### src/rtl/qspi_sclk_gen.sv
// QSPI serial-clock generator: programmable SCLK divider with CPOL/CPHA-aware
// launch/sample strobes, burst length control, abort and done signalling.
module qspi_sclk_gen #(
  parameter int DIV_W = 16,
  parameter int CNT_W = 8
) (
  input  logic             clock,
  input  logic             rst_n,
  input  logic             io_start_signal,
  input  logic             io_stop,
  input  logic [DIV_W-1:0] io_cchan_divide,
  input  logic             io_cpol,
  input  logic             io_cpha,
  input  logic [CNT_W-1:0] io_num_cycles,
  output logic             io_sclk,
  output logic             io_launch_en,
  output logic             io_sample_en,
  output logic             io_busy,
  output logic             io_done
);

  typedef enum logic {IDLE, RUN} state_e;

  localparam logic [DIV_W-1:0] DIV_ONE  = {{(DIV_W-1){1'b0}}, 1'b1};
  localparam logic [CNT_W:0]   EDGE_ONE = {{CNT_W{1'b0}}, 1'b1};

  state_e           state_q;
  logic [DIV_W-1:0] divide_q;
  logic [DIV_W-1:0] div_cnt_q;
  logic [CNT_W-1:0] num_q;
  logic [CNT_W:0]   edge_cnt_q;
  logic             cpol_q;
  logic             cpha_q;
  logic             sclk_q;
  logic             busy_q;
  logic             done_q;

  logic start_ok;
  logic edge_ev;
  logic leading;
  logic last_edge;

  // NOTE: every signal driven here gets a default first so no latch is inferred.
  always_comb begin
    start_ok     = (state_q == IDLE) && io_start_signal && (io_num_cycles != '0);
    edge_ev      = (state_q == RUN) && (div_cnt_q == '0);
    leading      = (sclk_q == cpol_q);
    last_edge    = (edge_cnt_q == ({num_q, 1'b0} - EDGE_ONE));
    io_launch_en = 1'b0;
    io_sample_en = 1'b0;
    if (rst_n) begin
      if (start_ok) begin
        io_launch_en = !io_cpha;
      end else if (edge_ev && !io_stop) begin
        if (cpha_q) begin
          io_launch_en = leading;
          io_sample_en = !leading;
        end else begin
          // The final trailing edge closes the burst, so nothing is launched on it.
          io_sample_en = leading;
          io_launch_en = !leading && !last_edge;
        end
      end
    end
  end

  // NOTE: sequential state uses non-blocking assignments only.
  always_ff @(posedge clock) begin
    if (!rst_n) begin
      state_q    <= IDLE;
      sclk_q     <= 1'b0;
      busy_q     <= 1'b0;
      done_q     <= 1'b0;
      div_cnt_q  <= '0;
      edge_cnt_q <= '0;
    end else begin
      done_q <= 1'b0;
      case (state_q)
        IDLE: begin
          sclk_q <= io_cpol;
          if (start_ok) begin
            state_q    <= RUN;
            busy_q     <= 1'b1;
            div_cnt_q  <= io_cchan_divide;
            edge_cnt_q <= '0;
          end else if (io_start_signal) begin
            done_q <= 1'b1;
          end
        end
        RUN: begin
          if (io_stop) begin
            state_q <= IDLE;
            busy_q  <= 1'b0;
            sclk_q  <= cpol_q;
          end else if (div_cnt_q == '0) begin
            div_cnt_q  <= divide_q;
            edge_cnt_q <= edge_cnt_q + EDGE_ONE;
            if (last_edge) begin
              state_q <= IDLE;
              busy_q  <= 1'b0;
              done_q  <= 1'b1;
              sclk_q  <= cpol_q;
            end else begin
              sclk_q <= ~sclk_q;
            end
          end else begin
            div_cnt_q <= div_cnt_q - DIV_ONE;
          end
        end
      endcase
    end
  end

  // NOTE: burst configuration is only read in RUN, after a start has loaded it,
  // so these registers need no reset.
  always_ff @(posedge clock) begin
    if (start_ok) begin
      divide_q <= io_cchan_divide;
      cpol_q   <= io_cpol;
      cpha_q   <= io_cpha;
      num_q    <= io_num_cycles;
    end
  end

  assign io_sclk = sclk_q;
  assign io_busy = busy_q;
  assign io_done = done_q;

endmodule

### config.mk
export PLATFORM = ihp-sg13g2
export DESIGN_NAME = qspi_sclk_gen
export DESIGN_NICKNAME = d
export VERILOG_FILES = /design/src/rtl/qspi_sclk_gen.sv
export SDC_FILE = /design/constraint.sdc
export NUM_CORES = 1
export LEC_CHECK = 0
export ABC_AREA = 1
export BUFFER_PORTS_ARGS = -buffer_cell sg13g2_buf_2
export CORE_MARGIN = 35
export CORE_UTILIZATION = 30
export DETAILED_ROUTE_END_ITERATION = 16
export SLEW_MARGIN = 20
export SYNTH_ARGS = -nofsm -noshare
export SYNTH_HDL_FRONTEND = slang
export SYNTH_SLANG_ARGS = --single-unit
### constraint.sdc
create_clock -name clock -period 2.3 [get_ports clock]
set_input_delay 0 -clock clock [delete_from_list [all_inputs] [get_ports clock]]
set_output_delay 0 -clock clock [all_outputs]
set_load 0.02 [all_outputs]
==> flow_summary.json, run 1 <==
{
  "peakVddDrop_mv": 7.53,
  "antenna_left": 0,
  "start_util_pct": 31.1,
  "synth_area_um2": 5630,
  "syn_area_per_cell_um2": 14.2,
  "critPathLaunchType": "flip-flop",
  "yosys_warnings": 1,
  "path_class": "reg -> reg",
  "grt_pass1_wl_um": 17300,
  "grt_max_degree": 9,
  "dr_wl_metal4_um": 343,
  "routed_wl_um": 11200,
  "fp-row-count": 35,
  "fmax_ghz": 0.460,
  "layout.nets": 575,
  "portBuffers": 34,
  "antenna_found_initial": 0,
  "cts_made_buffers": 9,
  "postLayoutCoreUtil_pct": 39.1,
  "worst_hold_path.endpoint": "io_done",
  "setup_violations": 0,
  "path_max_fanout": 4,
  "tightest_slew_ns": 0.340,
  "skew_ns": 0.00546,
  "synth_seq_cells": 55,
  "ff2ff_setup_slack_ns": 0.13,
  "synth_cell_type_count": 27,
  "dr.pass1.iters": 4,
  "synth_top_area_share_pct": 47.8,
  "first_global_vias": 2872,
  "viasPerCell": 5.27,
  "clock_sinks": 55,
  "min_path_type": "in -> reg",
  "final_cells": 544,
  "vias": 2865,
  "root_buffer": "buf_4",
  "cap_violations": 0,
  "reg2reg_depth": 17,
  "wl_metal2_um": 6130,
  "routedWlPerCell_um": 20.7,
  "endpoint_kind": "flip-flop",
  "synthCells": 398,
  "hp-start": "io_stop",
  "synthFlopType": "dfrbpq_1",
  "drive_above_1_share_pct": 10.1,
  "wl_metal3_um": 4770,
  "fp.coreArea_um2": 18100,
  "max-slew-margin-rel_pct": 86.4,
  "die_x_um": 207,
  "reg2reg_to": "div_cnt_q[15]",
  "tapCellCount": 0,
  "die_h_um": 207,
  "place_congestion": 0.497,
  "power.leakage_nw": 716,
  "clk_latency_ns": 0.24,
  "status": "finished clean",
  "synth_most_common_cell": "nor2_1",
  "crit_start": "div_cnt_q[0]",
  "yosysTopAreaCell": "dfrbpq_1",
  "slew_violations": 0,
  "n_antenna_cell": 0,
  "r2r_start": "div_cnt_q[0]",
  "fin_crit_sh_pct": 94.5,
  "clkTransAtPathRegs_ns": 0.05,
  "clockBufferDepth": 2,
  "layout_min_cycle_time_ns": 2.17,
  "grt_use_total_pct": 3.53,
  "hold_viol": 0,
  "drt_iter0_markers": 131,
  "ioPinCount": 35,
  "powerDensity_nw_per_um2": 294,
  "drv_fanout": 0,
  "synthTopCellsByArea": "dfrbpq_1 48%, nor2_1 7.9%, a21oi_1 7.6%",
  "holdPathStages": 4,
  "die_area_um2": 42900,
  "fillers": 1164,
  "cp.arrival_ns": 2.29,
  "post-dp-hpwl_um": 8780,
  "htreeDepth": 3,
  "cp.required_ns": 2.42,
  "top_layer_used": "Metal4",
  "overflow": 0,
  "synth-seq-area-share_pct": 47.8,
  "drc": 0,
  "cts_tree": "built",
  "synthTopCellsByCount": "61 x nor2_1, 55 x dfrbpq_1, 53 x inv_1",
  "dp.cells": 492,
  "area_growth_pct": 25.6
}
-- sequential cells by signal (all words and copies together), names as in the netlist --
register and count:
num_q 8, divide_q 16, state_q 1, io_busy 1, div_cnt_q 16, cpha_q 1
cpol_q 1, edge_cnt_q 9, io_sclk 1, io_done 1
-- how the worst max path moves through the flow --
stage                     cells past startpoint             to  slack, ns
after global routing                         18  div_cnt_q[14]      -0.05
after global placement                       13   div_cnt_q[9]       0.35
after detailed placement                     13  edge_cnt_q[4]       0.24
after floorplan                              13   div_cnt_q[4]       0.63
after CTS                                    12   io_launch_en       0.03
final                                        17  div_cnt_q[15]       0.13
-- repair_timing --
action,4_1_cts,5_1_grt
setup buffers,0,14
hold buffers,28,0
gates resized for setup,0,1
hold endpoints to repair,31,0
endpoints found under the setup margin,0,5
-- layout by cell type, fill, tap and decap left out, drive strengths merged, types with 8 or more instances in the layout --
| cell type | netlist | final |
|---|---|---|
| mux2 | 8 | 8 |
| xnor2 | 10 | 10 |
| a21oi | 48 | 48 |
| o21ai | 35 | 35 |
| nor3 | 14 | 14 |
| tiehi | 1 | 55 |
| inv | 54 | 55 |
| nor2 | 63 | 63 |
| dfrbpq | 55 | 55 |
| dlygate4sd3 | 0 | 28 |
| nand2 | 50 | 50 |
| buf | 13 | 76 |
| nand3 | 14 | 14 |
-- cell families after synthesis --
logic type	count (synthesis)	share of synthesized area (%)
flops	55	47.8
compound gates	96	16.3
other cells	1	0.129
xor+xnor	11	2.83
simple gates	160	23.2
buf+inv	67	7.15
mux	8	2.58
-- through the flow --
stage	total power, W	setup WS (ns)	TNS [ns]	cell area [um^2]	hold slack, ns
6_report	0.00208	0.127	0	7070	0.0111
5_1_grt	0.00218	-0.0479	-0.0777	7070	0.00566
4_1_cts	0.00209	0.0272	0	6960	0.0134
3_5_place_dp	0.00171	0.240	0	6370	0.178
3_3_place_gp	0.00171	0.353	0	6370	0.173
2_1_floorplan	0.00163	0.632	0	6030	0.0994
-- per-layer routing --
| layer | GRT usage [%] | vias to the layer above |
|---|---|---|
| Metal5 | 0 | - |
| Metal4 | 0 | 0 |
| Metal3 | 5.45 | 57 |
| Metal2 | 9.02 | 1228 |
| Metal1 | - | 1580 |
-- layout make-up --
| type | instances | area [um^2] | share of cell area [%] |
|---|---|---|---|
| Timing Repair Buffer | 95 | 1010 | 14.3 |
| Clock buffer | 9 | 131 | 1.85 |
| Tie cell | 55 | 399 | 5.64 |
| Multi-Input combinational cell | 275 | 2530 | 35.8 |
| Inverter | 54 | 299 | 4.23 |
| Sequential cell | 55 | 2690 | 38.1 |
| Clock inverter | 1 | 5.44 | 0.0769 |
-- where the power goes --
| part | total (W) | internal (W) | switching (W) |
|---|---|---|---|
| Clock | 0.000349 | 0.000146 | 0.000202 |
| Combinational | 0.000300 | 0.000137 | 0.000163 |
| Sequential | 0.00143 | 0.00139 | 0.0000447 |
| Total | 0.00208 | 0.00167 | 0.000410 |
-- worst max-delay path: stages (launching register included) --
cell and delay, ns:
dfrbpq_1 0.21, nor2_2 0.10, nand4_1 0.17, nor3_2 0.17
nand4_1 0.20, nor3_1 0.12, nand4_1 0.22, buf_1 0.12
buf_1 0.06, buf_1 0.06, buf_1 0.06, buf_1 0.06
buf_1 0.07, buf_1 0.07, buf_1 0.06, buf_1 0.07
a221oi_1 0.13, a21oi_1 0.09
No activity file was read; power rests on OpenSTA's default activity.
==> run 2, diff against run 1 <==
--- a/config.mk
+++ b/config.mk
@@ -8,8 +8,9 @@
 export ABC_AREA = 1
 export BUFFER_PORTS_ARGS = -buffer_cell sg13g2_buf_2
 export CORE_MARGIN = 35
-export CORE_UTILIZATION = 30
+export CORE_UTILIZATION = 25
 export DETAILED_ROUTE_END_ITERATION = 16
+export GPL_ROUTABILITY_DRIVEN = 0
 export SLEW_MARGIN = 20
 export SYNTH_ARGS = -nofsm -noshare
 export SYNTH_HDL_FRONTEND = slang
==> constraint.sdc (replaced) <==
create_clock -name clock -period 2.3 [get_ports clock]
set_input_delay 0 -clock clock [delete_from_list [all_inputs] [get_ports clock]]
set_output_delay 0 -clock clock [all_outputs]
set_load 0.005 [all_outputs]
==> run 2 against run 1 <==
Effect of this change: cell count decreased by 3.7%; setup slack improved by 0.095 ns; global-route usage decreased by 0.34 points; clock-buffer cell count stayed put; first-iteration DRC count is 14% lower; highest routed layer unchanged; non-clock buffer count down 20.
==> flow_summary.json, run 2 (synthesis results as in run 1) <==
{
  "status": "finished clean",
  "antenna_left": 0,
  "final_area_um2": 6900,
  "fillers": 1464,
  "tightest_slew_ns": 0.357,
  "tapCellCount": 0,
  "power.total_w": 0.00224,
  "final_common_cell": "nor2_1",
  "min_path_type": "in -> reg",
  "setup_violations": 0,
  "clk_latency_ns": 0.18,
  "critPathLaunchType": "flip-flop",
  "die_h_um": 220,
  "powerDensity_nw_per_um2": 324,
  "root_buffer": "buf_8",
  "power.leakage_nw": 933,
  "drive_above_1_share_pct": 10.5,
  "drv_fanout": 0,
  "slew_violations": 0,
  "clkTransAtPathRegs_ns": 0.03,
  "final_cells": 524,
  "grt_use_total_pct": 3.18,
  "cts_made_buffers": 9,
  "clock_sinks": 55,
  "ioPinCount": 35,
  "place_ws_ns": 0.193,
  "crit_chain": "nor2_2 -> nand4_1 -> nor3_2 -> nand4_1 -> nor3_1 -> nand4_1 -> buf_2 -> nor2_1 -> nand2_2 -> nor2_1 -> a21oi_1 -> nor2_1 -> buf_2",
  "htreeDepth": 3,
  "post-dp-hpwl_um": 9000,
  "cp.arrival_ns": 2.08,
  "critical_path_buf_inv_count": 2,
  "fp.coreArea_um2": 21500,
  "rsz0062_at_grt": "no",
  "routed_wl_um": 11300,
  "path_class": "reg -> out",
  "cts_tree": "built",
  "viasPerCell": 5.37,
  "dp.cells": 494,
  "layout_min_cycle_time_ns": 2.08,
  "start_util_pct": 26.2,
  "n_antenna_cell": 0,
  "dpl-instance-area_um2": 6380,
  "fin_crit_sh_pct": 90.3,
  "antenna_found_initial": 0,
  "grt_pass1_wl_um": 17700,
  "grt_max_degree": 9,
  "portBuffers": 34,
  "layout_common_cells": "61 x nor2_1, 55 x dfrbpq_1, 55 x tiehi, 54 x inv_1, 49 x nand2_1",
  "crit_start": "div_cnt_q[0]",
  "path_max_fanout": 4,
  "ff2ff_setup_slack_ns": 0.24,
  "cp.required_ns": 2.30,
  "first_global_vias": 2926,
  "routedWlPerCell_um": 21.5,
  "fmax_ghz": 0.481,
  "endpoint_kind": "output port",
  "vias": 2815,
  "die_area_um2": 48500,
  "slowest_delay_ns": 0.21,
  "skew_ns": 0.00256,
  "drc": 0,
  "setup_ws_ns": 0.222,
  "hold_viol": 0,
  "layout.nets": 555,
  "cp_top_family": "simple AND/OR/NAND/NOR gates",
  "clockBufferDepth": 2,
  "die_x_um": 220,
  "drt_iter0_markers": 113,
  "max-slew-margin-rel_pct": 85.8,
  "cap_violations": 0,
  "overflow": 0,
  "peakVddDrop_mv": 2.36,
  "fp-row-count": 38,
  "reg_top3": "div_cnt_q (16), divide_q (16), edge_cnt_q (9)",
  "r2r_start": "div_cnt_q[0]",
  "hp-start": "io_cchan_divide[10]",
  "dr.pass1.iters": 4,
  "critPathSlowestCell": "dfrbpq_1",
  "setup-tns-final_ns": 0,
  "area_growth_pct": 22.5
}
-- run 2: worst register-to-register path, stage delays in order (launching register included) --
cell and delay (ns):
dfrbpq_1 0.21, nor2_2 0.10, nand4_1 0.21, nor3_2 0.17, nand4_1 0.21, nor3_1 0.16
nand4_1 0.14, buf_2 0.12, nor3_2 0.20, buf_1 0.19, nand3_1 0.09, nand2_1 0.05
nor2_1 0.04, nor2b_1 0.04
-- run 2: repair_timing --
| item | in CTS | in global routing |
|---|---|---|
| setup buffers | 0 | 3 |
| resized for setup | 0 | 0 |
| hold endpoints to repair | 16 | 1 |
| hold buffers | 16 | 1 |
| setup endpoints to repair | 0 | 3 |
-- run 2: path summary, 6_finish.rpt --
| kind | endpoint | cells after the start |
|---|---|---|
| min reg2reg | edge_cnt_q[2] | 2 |
| max reg2reg | div_cnt_q[7] | 13 |
| max | io_launch_en | 13 |
| min | divide_q[10] | 2 |
-- run 2: cell type report --
type | count | area (um^2) | share of cell area, %
tie cells | 55 | 399 | 5.78
clock inverters | 1 | 5.44 | 0.0788
clock buffers | 9 | 212 | 3.07
repair buffers | 75 | 764 | 11.1
multi-input cells | 275 | 2530 | 36.6
inverters | 54 | 299 | 4.34
flip-flops and latches | 55 | 2690 | 39.0
-- run 2: metrics by stage --
step / hold WS, ns / util, %
detailed placement: 0.178 / 29.7
CTS: 0.0000525 / 31.9
floorplan: 0.0994 / -
global placement: 0.175 / 29.7
finish: 0.0221 / 32.1
global route: 0.00433 / 32.1
-- run 2: report_power, final --
group / switching (W) / total [W] / internal (W)
clock: 0.000228 / 0.000519 / 0.000289
combinational: 0.000158 / 0.000281 / 0.000124
sequential: 0.0000447 / 0.00144 / 0.00139
total: 0.000431 / 0.00224 / 0.00181
-- run 2: per-layer routing --
metal / wire length (um) / vias to the layer above / global-route usage, %
Metal1: - / 1544 / -
Metal2: 6140 / 1228 / 7.79
Metal3: 4920 / 43 / 5.20
Metal4: 206 / 0 / 0
Metal5: 0 / - / 0
==> run 3, diff against run 2 <==
--- a/config.mk
+++ b/config.mk
@@ -8,9 +8,10 @@
 export ABC_AREA = 1
 export BUFFER_PORTS_ARGS = -buffer_cell sg13g2_buf_2
 export CORE_MARGIN = 35
-export CORE_UTILIZATION = 25
+export CORE_UTILIZATION = 35
 export DETAILED_ROUTE_END_ITERATION = 16
 export GPL_ROUTABILITY_DRIVEN = 0
+export PLACE_DENSITY = 0.52
 export SLEW_MARGIN = 20
 export SYNTH_ARGS = -nofsm -noshare
 export SYNTH_HDL_FRONTEND = slang
==> run 3 against run 2 <==
Effect of this change: cell area rose by 4.1%; largest power group unchanged; clock skew up 0.00095 ns; critical path depth grew 12; global-route usage grew 0.88 points; highest routed layer is now Metal5.
==> flow_summary.json, run 3 (synthesis results as in run 1) <==
{
  "status": "finished clean",
  "ioPinCount": 35,
  "die_x_um": 197,
  "fp-row-count": 32,
  "post-dp-hpwl_um": 9020,
  "place_ws_ns": 0.249,
  "grt_max_degree": 9,
  "grt_pass1_wl_um": 18500,
  "routed_wl_um": 11900,
  "critPathSlowestCell": "dfrbpq_1",
  "fmax_ghz": 0.452,
  "peakVddDrop_mv": 3.70,
  "n_antenna_cell": 0,
  "slew_violations": 0,
  "min_path_type": "in -> reg",
  "area_growth_pct": 27.5,
  "dr.pass1.iters": 4,
  "overflow": 0,
  "setup_ws_ns": 0.0887,
  "hold_viol": 0,
  "final_cells": 561,
  "antenna_left": 0,
  "die_h_um": 197,
  "vias": 3007,
  "fin_crit_sh_pct": 96.1,
  "die_area_um2": 38800,
  "endpoint_kind": "flip-flop",
  "grt_use_total_pct": 4.07,
  "cp.required_ns": 2.41,
  "antenna_found_initial": 0,
  "start_util_pct": 36.8,
  "slowest_delay_ns": 0.22,
  "reg_top3": "div_cnt_q (16), divide_q (16), edge_cnt_q (9)",
  "root_buffer": "buf_4",
  "path_max_fanout": 4,
  "layout.nets": 592,
  "final_common_cell": "nor2_1",
  "tapCellCount": 0,
  "tightest_slew_ns": 0.361,
  "clock_sinks": 55,
  "cts_tree": "built",
  "cap_violations": 0,
  "layout_common_cells": "60 x nor2_1, 55 x dfrbpq_1, 55 x tiehi, 54 x inv_1",
  "drive_above_1_share_pct": 9.98,
  "clockBufferDepth": 2,
  "cp.arrival_ns": 2.32,
  "viasPerCell": 5.36,
  "clkTransAtPathRegs_ns": 0.05,
  "htreeDepth": 3,
  "path_class": "reg -> reg",
  "portBuffers": 34,
  "fp.coreArea_um2": 15300,
  "critPathMostFrequentCell": "buf_1",
  "setup_violations": 0,
  "first_global_vias": 2962,
  "critPathLaunchType": "flip-flop",
  "clk_latency_ns": 0.24,
  "layout_min_cycle_time_ns": 2.21,
  "dp.cells": 497,
  "cts_made_buffers": 9,
  "drc": 0,
  "max-slew-margin-rel_pct": 85.6,
  "drv_fanout": 0,
  "skew_ns": 0.00351,
  "drt_iter0_markers": 117,
  "powerDensity_nw_per_um2": 295,
  "power.leakage_nw": 540,
  "routedWlPerCell_um": 21.1
}
==> run 3: power breakdown <==
group	internal (W)	total [W]	switching [W]
Clock	0.000146	0.000355	0.000209
Sequential	0.00139	0.00143	0.0000447
Combinational	0.000156	0.000332	0.000176
==> run 3: worst paths after layout <==
kind	start	endpoint	slack, ns	cells past startpoint
worst max register to register	div_cnt_q[0]	div_cnt_q[4]	0.09	25
worst min register to register	edge_cnt_q[2]	edge_cnt_q[2]	0.30	2
worst max-delay path	div_cnt_q[0]	div_cnt_q[4]	0.09	25
worst min-delay path	io_start_signal	io_done	0.04	4
==> run 3: what timing repair did <==
action                                 CTS  global route
setup buffers                            0            27
endpoints found under the hold margin   29             0
hold buffers                            27             0
setup endpoints to repair                0             2
resized for setup                        0             1
==> run 3: cell type report <==
| cell class | count | area, um^2 |
|---|---|---|
| clock buffers | 9 | 131 |
| clock inverters | 1 | 5.44 |
| fillers | 936 | 8140 |
| inverters | 54 | 299 |
| multi-input cells | 275 | 2530 |
| flip-flops and latches | 55 | 2690 |
| tie cells | 55 | 399 |
| repair buffers | 112 | 1120 |
==> run 3: per-layer routing <==
| layer | wire length [um] | vias to the layer above | GRT usage (%) |
|---|---|---|---|
| Metal1 | - | 1618 | - |
| Metal5 | 2 | - | 0 |
| Metal2 | 6010 | 1316 | 9.51 |
| Metal3 | 5530 | 71 | 6.99 |
| Metal4 | 317 | 2 | 0 |
==> run 3: critical path: cells and delay by family, from the launching register on <==
kind | cells | cell delay, ns
AOI/OAI and AO/OA | 1 | 0.08
buffers and inverters | 20 | 1.31
and+or+nand+nor | 4 | 0.45
DFF | 1 | 0.22
==> run 3: stage by stage <==
step	cell area [um^2]	utilization [%]	hold WS, ns	setup TNS, ns	power (W)
after global routing	7190	46.9	0.0404	-0.126	0.00222
after global placement	6410	41.8	0.171	0	0.00171
after detailed placement	6410	41.8	0.171	0	0.00171
final	7190	46.9	0.0405	0	0.00212
after CTS	6990	45.6	0.0362	0	0.00210
after floorplan	6030	-	0.0994	0	0.00163
